<file path="src/rtl/led_chaser_pkg.sv">
// rtl/led_chaser_pkg.sv - shared mode and FSM state encodings for the LED chaser
package led_chaser_pkg;

  // Movement modes as presented on the mode input; encoding 3 is folded into WRAP.
  typedef enum logic [1:0] {
    MODE_WRAP    = 2'd0,
    MODE_BOUNCE  = 2'd1,
    MODE_ONESHOT = 2'd2
  } mode_t;

  // Chaser control states.
  typedef enum logic [1:0] {
    ST_IDLE = 2'd0,
    ST_RUN  = 2'd1,
    ST_HOLD = 2'd2
  } state_t;

  localparam logic DIR_UP   = 1'b0;
  localparam logic DIR_DOWN = 1'b1;

  // Map the raw two-bit mode input onto a legal mode.
  function automatic mode_t decode_mode(input logic [1:0] raw);
    return (raw == 2'd3) ? MODE_WRAP : mode_t'(raw);
  endfunction

endpackage

</file>
<file path="src/rtl/pos_onehot_dec.sv">
// rtl/pos_onehot_dec.sv - registered one-hot decode of a position index
module pos_onehot_dec #(
  parameter int N_POS = 9,
  parameter int POS_W = $clog2(N_POS)
) (
  input  logic             clk,
  input  logic             rst,
  input  logic [POS_W-1:0] pos,
  output logic [N_POS-1:0] onehot
);

  logic [N_POS-1:0] dec;

  // Decode the index; an index outside 0..N_POS-1 lights nothing.
  always_comb begin
    dec = '0;
    for (int i = 0; i < N_POS; i++) begin
      if (int'(pos) == i) dec[i] = 1'b1;
    end
  end

  // Register the decode; reset shows position 0.
  always_ff @(posedge clk or posedge rst) begin
    if (rst) onehot <= N_POS'(1);
    else     onehot <= dec;
  end

endmodule

</file>
<file path="src/rtl/led_chaser.sv">
// rtl/led_chaser.sv - LED chaser with wrap/bounce/oneshot motion and stop-on-target game
module led_chaser
  import led_chaser_pkg::*;
#(
  parameter int N_POS = 9,
  parameter int POS_W = $clog2(N_POS)
) (
  input  logic             clk,
  input  logic             rst,
  input  logic             start,
  input  logic             step,
  input  logic [1:0]       mode,
  input  logic             dir,
  input  logic             stop_req,
  input  logic [POS_W-1:0] target,
  output logic [POS_W-1:0] position,
  output logic [N_POS-1:0] led,
  output logic             running,
  output logic             hit_valid,
  output logic             hit,
  output logic             done
);

  localparam logic [POS_W-1:0] LAST = POS_W'(N_POS - 1);
  localparam logic [POS_W-1:0] ONE  = POS_W'(1);

  state_t           state, state_n;
  mode_t            mode_r, mode_n;
  logic             dir_r, dir_n;
  logic [POS_W-1:0] pos_n, home, far_end, step_pos;
  logic             step_dir, match;
  logic             pend, pend_n, hit_cap, hit_cap_n;
  logic             hit_valid_n, hit_n, done_n;

  assign home    = (dir == DIR_DOWN) ? LAST : '0;
  assign far_end = (dir_r == DIR_DOWN) ? '0 : LAST;
  assign match   = (int'(target) < N_POS) && (position == target);
  assign running = (state == ST_RUN);

  // Where one step would take us from the current position and direction.
  always_comb begin
    step_pos = position;
    step_dir = dir_r;
    if (mode_r == MODE_BOUNCE) begin
      if (dir_r == DIR_UP) begin
        if (position == LAST) begin
          step_pos = position - ONE;
          step_dir = DIR_DOWN;
        end else begin
          step_pos = position + ONE;
        end
      end else begin
        if (position == '0) begin
          step_pos = position + ONE;
          step_dir = DIR_UP;
        end else begin
          step_pos = position - ONE;
        end
      end
    end else if (dir_r == DIR_UP) begin
      step_pos = (position == LAST) ? '0 : position + ONE;
    end else begin
      step_pos = (position == '0) ? LAST : position - ONE;
    end
  end

  // Next-state and next-output logic; a stop result is reported one cycle after HOLD is entered.
  always_comb begin
    state_n     = state;
    pos_n       = position;
    dir_n       = dir_r;
    mode_n      = mode_r;
    pend_n      = pend;
    hit_cap_n   = hit_cap;
    hit_valid_n = 1'b0;
    hit_n       = hit;
    done_n      = 1'b0;
    case (state)
      ST_IDLE: begin
        pos_n  = home;
        dir_n  = dir;
        mode_n = decode_mode(mode);
        pend_n = 1'b0;
        if (start) state_n = ST_RUN;
      end
      ST_RUN: begin
        if (!start) begin
          state_n = ST_IDLE;
          pos_n   = home;
          pend_n  = 1'b0;
        end else if (stop_req) begin
          state_n   = ST_HOLD;
          pend_n    = 1'b1;
          hit_cap_n = match;
        end else if (step) begin
          pos_n = step_pos;
          dir_n = step_dir;
          if (mode_r == MODE_ONESHOT && step_pos == far_end) begin
            state_n = ST_HOLD;
            done_n  = 1'b1;
          end
        end
      end
      ST_HOLD: begin
        if (!start) begin
          state_n = ST_IDLE;
          pos_n   = home;
          pend_n  = 1'b0;
        end else if (pend) begin
          hit_valid_n = 1'b1;
          hit_n       = hit_cap;
          pend_n      = 1'b0;
        end
      end
      default: state_n = ST_IDLE;
    endcase
  end

  // State and output registers with asynchronous clear.
  always_ff @(posedge clk or posedge rst) begin
    if (rst) begin
      state     <= ST_IDLE;
      position  <= '0;
      dir_r     <= DIR_UP;
      mode_r    <= MODE_WRAP;
      pend      <= 1'b0;
      hit_cap   <= 1'b0;
      hit_valid <= 1'b0;
      hit       <= 1'b0;
      done      <= 1'b0;
    end else begin
      state     <= state_n;
      position  <= pos_n;
      dir_r     <= dir_n;
      mode_r    <= mode_n;
      pend      <= pend_n;
      hit_cap   <= hit_cap_n;
      hit_valid <= hit_valid_n;
      hit       <= hit_n;
      done      <= done_n;
    end
  end

  pos_onehot_dec #(.N_POS(N_POS), .POS_W(POS_W)) u_dec (
    .clk    (clk),
    .rst    (rst),
    .pos    (position),
    .onehot (led)
  );

endmodule

</file>
<file path="config.mk">
export PLATFORM = asap7
export DESIGN_NAME = led_chaser
export DESIGN_NICKNAME = d
export VERILOG_FILES = /design/src/rtl/led_chaser_pkg.sv /design/src/rtl/pos_onehot_dec.sv /design/src/rtl/led_chaser.sv
export SDC_FILE = /design/constraint.sdc
export NUM_CORES = 1
export LEC_CHECK = 0
export BUFFER_PORTS_ARGS = -buffer_cell BUFx2_ASAP7_75t_R
export CAP_MARGIN = 10
export CORE_MARGIN = 3
export CORE_UTILIZATION = 40
export CORNER = BC
export CTS_BUF_LIST = BUFx4_ASAP7_75t_R
export DETAILED_ROUTE_END_ITERATION = 16
export HOLD_SLACK_MARGIN = 15.0
export PLACE_DENSITY = 0.65
export SLEW_MARGIN = 5
export SYNTH_ARGS = -nofsm -noshare
export SYNTH_HDL_FRONTEND = slang
export SYNTH_SLANG_ARGS = --single-unit
</file>
<file path="constraint.sdc">
# times in ps, capacitances in fF
create_clock -name clk -period 270 [get_ports clk]
set_input_delay 0 -clock clk [delete_from_list [all_inputs] [get_ports clk]]
set_output_delay 0 -clock clk [all_outputs]
set_load 2 [all_outputs]
</file>
==> flow_summary.toml, run 1 <==
[worst_setup_path]
path_class = "register to register"
slowest_stage = "DFFASRHQNx1"
cp_max_fo = 16
crit_arrival_ps = 265
start_kind = "register"
cpPeakStageDelay_ps = 78
path_common_cell = "BUFx2"
required_ps = 297
cp_cell_sequence = "INVx1 -> AO222x2 -> AO221x1 -> BUFx2 -> OAI22x1 -> BUFx2 -> BUFx2"
end_kind = "register"

[route]
first_pass_iters = 4
viasPerCell = 5.75
drt-initial-drc-count = 46
wl_per_cell_um = 1.71
via_count = 1633
drc = 0
wl_um = 486
ant_nets = 0

[timing]
finalSetupViolations = 0
hold_violations = 0
finalCritPeriodShare_pct = 88.2
report.final.slew_viol_count = 0
slew_headroom_pct = 73.4
finalClockSkew_ps = 2.20
rsz0062_at_grt = "false"
period_minus_slack_ps = 238
fmax_ghz = 4.20
worst_pin_slew_ps = 85.2
setup_tns_ps = 0

[grt]
grt_max_degree = 24
grt_pass1_wl_um = 777
grt_pass1_vias = 1557
overflow = 0
grt.total_usage_pct = 3.37

[logic_synthesis]
synth_cell_type_count = 31
ys_seq_elements = 23
synth_area_um2 = 20.6
yosysTopAreaCell = "DFFASRHQNx1"
async_reset_ff_share_pct = 100
ys_top_cells_by_area = "DFFASRHQNx1 42%, INVx1 6.4%, AND2x2 5.1%, AND3x1 5.1%, OA211x2 5.1%"
synth_top_area_share_pct = 42.4
yosys_warnings = 1
avgSynthCellArea_um2 = 0.130
postSynthCellCount = 158
synth_seq_area_share_pct = 42.4
synthFlopType = "DFFASRHQNx1"

[floorplan]
start_util_pct = 42.7
die_x_um = 13.2
fp.dieH_um = 13.2
fp.coreArea_um2 = 48.1
rows = 25
dieArea_um2 = 173
io-pin-count = 29

[finish]
area_growth_pct = 30.6
instances_no_fill = 284
nets = 247
nFillCells = 247
final_cell_mix = "59 x BUFx2, 30 x INVx1, 23 x DFFASRHQNx1, 23 x TIEHIx1"
final_common_cell = "BUFx2"
diodes = 0
drive_gt1_share_pct = 41.9

[place]
dp_hpwl_um = 359
dp_cells = 249
place_congestion = 0.495
io_buffer_count = 28

[power]
leakagePower_nw = 13.0
peakVddDrop_mv = 2.54
p_per_area_mw_per_mm2 = 11200

[cts]
clk_latency_ps = 40
htreeDepth = 1
cts.sinks = 23
cts-root-buf = "BUFx4"
cts_tree = "built"
clockBufferDepth = 2
cts_buffers = 3
cts_setup_buffers = 0
clk_pin_slew_ps = 18

[outcome]
status = "completed"

[flow_run]
maxCapViolations = 0

[worst_hold_path]
hp-class = "input pin to asynchronous set/reset pin"
[cells by family (layout without fill, tap and decap cells)]
| logic type | after synthesis | count (layout) | share of synthesized area (%) |
|---|---|---|---|
| xor gates and xnor gates | 2 | 2 | 1.63 |
| buffers and inverters | 42 | 96 | 11.6 |
| other | 1 | 23 | 0.213 |
| DFF | 23 | 23 | 42.4 |
| and+or+nand+nor | 52 | 52 | 22.8 |
| AOI/OAI and AO/OA | 38 | 38 | 21.4 |
[cell type report]
class | count | area, um2 | area share (%)
repair buffers | 61 | 4.48 | 16.7
flip-flops and latches | 23 | 8.72 | 32.5
tie cells | 23 | 1.01 | 3.75
well taps | 50 | 1.46 | 5.43
inverters | 31 | 1.37 | 5.10
multi-input cells | 92 | 9.42 | 35.1
clock buffers | 4 | 0.408 | 1.52
[per-stage QoR]
step | total power, mW | area (um2) | hold slack, ps | utilization [%] | setup WS (ps)
2_1_floorplan | 0.200 | 21.5 | 0.624 | - | 93.9
3_3_place_gp | 0.216 | 24.2 | 18.1 | 50.3 | 67.3
3_5_place_dp | 0.217 | 24.2 | 19.0 | 50.3 | 63.4
4_1_cts | 0.303 | 26.9 | 15.9 | 55.8 | 33.2
5_1_grt | 0.313 | 26.9 | 16.4 | 55.8 | 24.9
6_report | 0.301 | 26.9 | 14.2 | 55.8 | 31.8
[final timing paths]
kind	from	end	slack (ps)	depth (start not counted)
worst max register to register	position[0]	hit_cap	32	7
min in group clk	mode[0]	mode_r[0]	20	6
worst min-delay path	rst	hit	14	6
worst min register to register	hit	hit	50	2
max in group asynchronous	rst	u_dec.onehot[0]	221	6
worst max-delay path	position[0]	hit_cap	32	7
[routing by layer]
layer  global-route usage, %  wire length (um)  up-vias  share of wire (%)
M1                         -                 -      655                  -
M2                      7.06               185      872                 38
M3                      6.67               234       83                 48
M4                      1.55                47       23                9.7
M5                      1.03                19        0                3.9
M6                         0                 0        0                  0
M7                         0                 0        -                  0
[synthesized netlist by cell type (2+ instances only)]
cell,count
INVx1,30
DFFASRHQNx1,23
AND2x2,12
AND3x1,12
NAND2x1,11
AO21x1,10
OA211x2,9
BUFx2,7
NOR2x1,6
OA21x2,6
AND4x1,5
AO221x1,3
AO32x1,3
OR3x1,3
BUFx6f,2
[sequential cells by signal, indices dropped and copies added, names as in the netlist]
name / flops
hit_valid: 1
pend: 1
done: 1
mode_r: 2
hit_cap: 1
u_dec.onehot: 9
state: 2
position: 4
dir_r: 1
hit: 1
[repair_timing]
| action | in CTS | in global routing |
|---|---|---|
| endpoints found under the hold margin | 37 | 0 |
| hold buffers | 31 | 0 |
| resized for setup | 0 | 0 |
[power breakdown]
| group | switching, mW | total (mW) | internal [mW] |
|---|---|---|---|
| clock | 0.0380 | 0.0736 | 0.0355 |
| sequential | 0.0180 | 0.116 | 0.0979 |
| combinational | 0.0520 | 0.111 | 0.0594 |
| total | 0.108 | 0.301 | 0.193 |
[worst max-delay path: cells and delay by family, from the launching register on]
| kind | cells | cell delay (ps) |
|---|---|---|
| flip-flops | 1 | 78 |
| buffers and inverters | 4 | 76 |
| AO/OA/AOI/OAI | 3 | 70 |
Note: power is estimated with default switching activity, not from simulation.
==> run 2: changes to the inputs <==
--- a/config.mk
+++ b/config.mk
@@ -7,10 +7,11 @@
 export LEC_CHECK = 0
 export BUFFER_PORTS_ARGS = -buffer_cell BUFx2_ASAP7_75t_R
 export CAP_MARGIN = 10
-export CORE_MARGIN = 3
+export CORE_ASPECT_RATIO = 2
+export CORE_MARGIN = 1.2
 export CORE_UTILIZATION = 40
 export CORNER = BC
-export CTS_BUF_LIST = BUFx4_ASAP7_75t_R
+export CTS_BUF_LIST = BUFx16f_ASAP7_75t_R
 export DETAILED_ROUTE_END_ITERATION = 16
 export HOLD_SLACK_MARGIN = 15.0
 export PLACE_DENSITY = 0.65
==> flow_summary.toml, run 2 (synthesized netlist as in run 1, its figures left out) <==
[outcome]
status = "completed"

[timing]
fmax_ghz = 4.36
finalSetupViolations = 0
setup_tns_ps = 0
rsz0062_at_grt = "false"
finalClockSkew_ps = 2.12
worst_pin_slew_ps = 89.4
hold_violations = 0
report.final.slew_viol_count = 0
finalWorstSetupSlack_ps = 40.6
slew_headroom_pct = 72.1
finalCritPeriodShare_pct = 85.0
period_minus_slack_ps = 229

[worst_setup_path]
crit_arrival_ps = 244
critPathLaunch = "position[0]"
path_class = "register to register"
reg2reg_setup_slack_ps = 41
required_ps = 285
reg2reg_depth = 6
r2r-end = "hit_cap"
cp_max_fo = 16
r2r-start = "position[0]"
start_kind = "register"
end_kind = "register"
crit_end = "hit_cap"

[route]
viasPerCell = 5.31
wl_um = 425
ant_nets = 0
via_count = 1593
drc = 0
dr_wl_m4_um = 34
first_pass_iters = 4
drt-initial-drc-count = 75
wl_m3_um = 249
wirelength_m2_um = 132
wl_per_cell_um = 1.42

[floorplan]
fp.dieH_um = 12.5
rows = 36
fp.coreArea_um2 = 48.8
start_util_pct = 42.1
io-pin-count = 29
die_x_um = 7.47
dieArea_um2 = 93.6

[finish]
top_register = "u_dec.onehot"
final_common_cell = "BUFx2"
largest_reg_flops = 9
final_cell_mix = "52 x BUFx2, 30 x INVx1, 23 x DFFASRHQNx1, 23 x TIEHIx1"
diodes = 0
area_growth_pct = 34.8
largest_registers = "u_dec.onehot x9, position x4"
drive_gt1_share_pct = 40.4
nets = 241

[place]
io_buffer_count = 28
dpl_worst_slack_ps = 61.9
place_congestion = 0.475
dp_hpwl_um = 336

[cts]
clockBufferDepth = 2
cts_buffers = 3
clk_pin_slew_ps = 10
cts-root-buf = "BUFx16f"
cts_resized = 0
clk_latency_ps = 30
cts_tree = "built"
htreeDepth = 1
cts.sinks = 23

[worst_hold_path]
hp-class = "input pin to asynchronous set/reset pin"

[grt]
grt_pass1_vias = 1540
grt_max_degree = 17
grt_pass1_wl_um = 698
overflow = 0
grt.total_usage_pct = 5.69

[power]
p_per_area_mw_per_mm2 = 13700
peakVddDrop_mv = 11.7
leakagePower_nw = 13.5

[flow_run]
maxCapViolations = 0
[run 2: where the power goes]
group          switching (mW)  leakage (nW)  internal, mW  total, mW
clock network          0.0508          1.04         0.104      0.155
registers              0.0183          2.42        0.0989      0.117
logic                  0.0513          10.0        0.0571      0.108
total                   0.120          13.5         0.260      0.380
[run 2: area by class of cell]
type	instances	area (um2)
inverters	31	1.37
clock inverters	1	0.0875
flip-flops and latches	23	8.72
well taps	72	2.10
clock buffers	3	0.962
multi-input cells	92	9.42
fillers	269	21.1
repair buffers	55	4.05
tie cells	23	1.01
[run 2: metal layers]
layer | global-route usage [%] | part of all wire (%)
M2 | 10.4 | 31
M3 | 14.0 | 59
M4 | 1.55 | 8.0
M7 | 0 | 0
M6 | 0 | 0
M5 | 1.25 | 1.9
[run 2: what timing repair did]
item | in CTS | in global routing
endpoints found under the setup margin | 0 | 0
hold buffers | 24 | 0
setup buffers | 0 | 0
hold endpoints to repair | 26 | 0
[run 2: stage by stage]
step	std cells	hold slack, ps	total power [mW]	utilization [%]	area, um2
final	300	13.7	0.380	56.8	27.7
after detailed placement	272	19.6	0.218	51.0	24.9
after global placement	272	18.1	0.217	51.0	24.9
after floorplan	180	0.624	0.200	-	21.5
after global routing	300	17.0	0.392	56.8	27.7
after CTS	300	15.3	0.382	56.8	27.7
[run 2: worst min path at each step]
stage	start	end	slack, ps	depth (start not counted)
floorplan	stop_req	state[0]	0.6	1
global placement	stop_req	state[0]	18	2
detailed placement	stop_req	state[0]	20	2
CTS	rst	hit	15	4
global route	rst	hit	17	4
finish	rst	hit	14	4
[run 2: critical path, stage by stage, from the launching register on]
cell and delay [ps]:
DFFASRHQNx1 76, INVx1 36, AO222x2 38, AO221x1 23
BUFx2 15, OAI22x1 9, BUFx2 15
==> run 3: changes to the inputs <==
--- a/config.mk
+++ b/config.mk
@@ -5,6 +5,7 @@
 export SDC_FILE = /design/constraint.sdc
 export NUM_CORES = 1
 export LEC_CHECK = 0
+export ABC_AREA = 1
 export BUFFER_PORTS_ARGS = -buffer_cell BUFx2_ASAP7_75t_R
 export CAP_MARGIN = 10
 export CORE_ASPECT_RATIO = 2
@@ -14,7 +15,7 @@
 export CTS_BUF_LIST = BUFx16f_ASAP7_75t_R
 export DETAILED_ROUTE_END_ITERATION = 16
 export HOLD_SLACK_MARGIN = 15.0
-export PLACE_DENSITY = 0.65
+export PLACE_DENSITY = 0.67
 export SLEW_MARGIN = 5
 export SYNTH_ARGS = -nofsm -noshare
 export SYNTH_HDL_FRONTEND = slang
==> constraint.sdc (replaced) <==
# times in ps, capacitances in fF
create_clock -name clk -period 210 [get_ports clk]
set_input_delay 0 -clock clk [delete_from_list [all_inputs] [get_ports clk]]
set_output_delay 0 -clock clk [all_outputs]
set_load 2 [all_outputs]
==> flow_summary.toml, run 3 <==
[cts]
cts_buffers = 3
clk_pin_slew_ps = 10
clockBufferDepth = 2
cts_tree = "built"
cts.sinks = 23
clk_latency_ps = 29
htreeDepth = 1
cts-root-buf = "BUFx16f"

[route]
drt-initial-drc-count = 11
wl_per_cell_um = 1.39
first_pass_iters = 2
drc = 0
wl_um = 463
ant_nets = 0
via_count = 1632
viasPerCell = 4.90

[finish]
area_growth_pct = 36.6
largest_registers = "u_dec.onehot x9, position x4"
top_register = "u_dec.onehot"
diodes = 0
register_area_um2 = 8.72
nets = 270
final_common_cell = "BUFx2"
nFillCells = 310
fin_util_pct = 56.8
drive_gt1_share_pct = 36.6
largest_reg_flops = 9
final_cell_mix = "50 x BUFx2, 39 x INVx1, 23 x DFFASRHQNx1, 23 x TIEHIx1, 17 x NAND2x1"
multi_input_area_um2 = 10.2

[worst_setup_path]
r2r-end = "state[0]"
r2r-start = "position[0]"
reg2reg_depth = 10
critPathLaunch = "position[0]"
end_kind = "register"
required_ps = 225
path_class = "register to register"
reg2reg_setup_slack_ps = 7
start_kind = "register"
crit_arrival_ps = 218
cp_max_fo = 8

[logic_synthesis]
synth_area_um2 = 22.1
synth_common_cells = "39 x INVx1, 23 x DFFASRHQNx1, 17 x NAND2x1, 11 x AND3x1, 11 x NOR2x1"
yosysMostFrequentCell = "INVx1"
yosysTopAreaCell = "DFFASRHQNx1"
avgSynthCellArea_um2 = 0.127
ys_seq_elements = 23
async_reset_ff_share_pct = 100
synth_seq_area_share_pct = 39.4
synth_cell_type_count = 28
postSynthCellCount = 174
synth_top_area_share_pct = 39.4
ys_top_cells_by_area = "DFFASRHQNx1 39%, INVx1 7.7%, NAND2x1 6.7%, OAI21x1 5.3%, AOI21x1 4.7%"
synthFlopType = "DFFASRHQNx1"
yosys_warnings = 1

[timing]
report.final.slew_viol_count = 0
finalSetupViolations = 0
rsz0062_at_grt = "false"
hold_violations = 0
period_minus_slack_ps = 203
finalClockSkew_ps = 1.75
fmax_ghz = 4.92
worst_pin_slew_ps = 47.8
setup_tns_ps = 0
finalWorstSetupSlack_ps = 6.80
slew_headroom_pct = 85.1
finalCritPeriodShare_pct = 96.8

[floorplan]
start_util_pct = 41.6
fp.coreArea_um2 = 53.2
dieArea_um2 = 98.9
rows = 38
io-pin-count = 29
fp.dieH_um = 12.9
die_x_um = 7.66

[power]
p_per_area_mw_per_mm2 = 33200
pwr-share-seq_pct = 21.9
peakVddDrop_mv = 15.0
leakagePower_nw = 15.2
internal-power_mw = 0.555
clkPwrFrac_pct = 19.7
p_total_mw = 1.00
power_switching_mw = 0.449
swShare_pct = 44.7
combPwrFrac_pct = 58.4

[grt]
grt.total_usage_pct = 6.19
grt_max_degree = 14
grt_pass1_vias = 1656
overflow = 0
grt_pass1_wl_um = 751

[place]
dpl_worst_slack_ps = 1.17
dp_hpwl_um = 375
place_congestion = 0.502
io_buffer_count = 28

[worst_hold_path]
min_to = "hit_cap"
worstHoldStart = "target[2]"
hp-class = "input pin to register"
hold_depth = 5

[outcome]
status = "completed"

[flow_run]
maxCapViolations = 0
## run 3: how the worst max path moves through the flow
stage	endpoint	slack [ps]
after floorplan	state[1]	22
after global placement	state[0]	2
after detailed placement	state[0]	1
after CTS	state[0]	4
after global routing	state[1]	0.4
final	state[0]	7
## run 3: per-layer routing
| metal | GRT usage (%) | vias to the layer above | wire [um] |
|---|---|---|---|
| M7 | 0 | - | 0 |
| M6 | 0 | 0 | 0 |
| M5 | 3.08 | 0 | 19 |
| M4 | 1.42 | 16 | 21 |
| M3 | 16.1 | 56 | 294 |
| M2 | 8.80 | 885 | 127 |
| M1 | - | 675 | - |
## run 3: critical path, cell delays in order, from the launching register on
cell and delay, ps:
DFFASRHQNx1 55, NAND2x2 26, INVx4 13, NAND2x1 11, OAI21x1 14, AOI21x1 12, INVx1 10, NOR2x1 11
NAND2x1 14, AOI21x1 9, AOI21x1 9
## run 3: cell families after synthesis
| logic type | after synthesis | synth area share (%) |
|---|---|---|
| buffers and inverters | 53 | 14.3 |
| flip-flops | 23 | 39.4 |
| other | 1 | 0.198 |
| XOR/XNOR | 1 | 0.725 |
| AND/OR/NAND/NOR | 57 | 26.0 |
| AO/OA/AOI/OAI | 39 | 19.4 |
## run 3: what timing repair did
action,CTS,global route
hold endpoints to repair,24,0
hold buffers,22,0
setup endpoints to repair,2,1
setup buffers,1,1
gates resized for setup,0,1
## run 3: area by class of cell
class / instances / share of cell area (%)
Timing Repair Buffer: 63 / 15.8
Clock inverter: 1 / 0.193
Sequential cell: 23 / 28.8
Multi-Input combinational cell: 97 / 33.8
Inverter: 47 / 7.53
Tie cell: 23 / 3.33
Clock buffer: 3 / 3.18
Tap cell: 76 / 7.33
## run 3: power by group through the flow
stage / Sequential [mW] / Combinational [mW] / Clock [mW]
after floorplan: 0.211 / 0.488 / 0
after global placement: 0.224 / 0.564 / 0
after detailed placement: 0.224 / 0.565 / 0
after CTS: 0.221 / 0.588 / 0.200
after global routing: 0.223 / 0.613 / 0.203
final: 0.220 / 0.586 / 0.198
## run 3: through the flow
stage | cell area [um2] | std cells | hold slack [ps]
4_1_cts | 30.1 | 332 | 16.5
5_1_grt | 30.2 | 333 | 19.4
6_report | 30.2 | 333 | 17.5
3_3_place_gp | 27.4 | 305 | 17.8
2_1_floorplan | 23.1 | 196 | 11.2
3_5_place_dp | 27.4 | 305 | 18.2
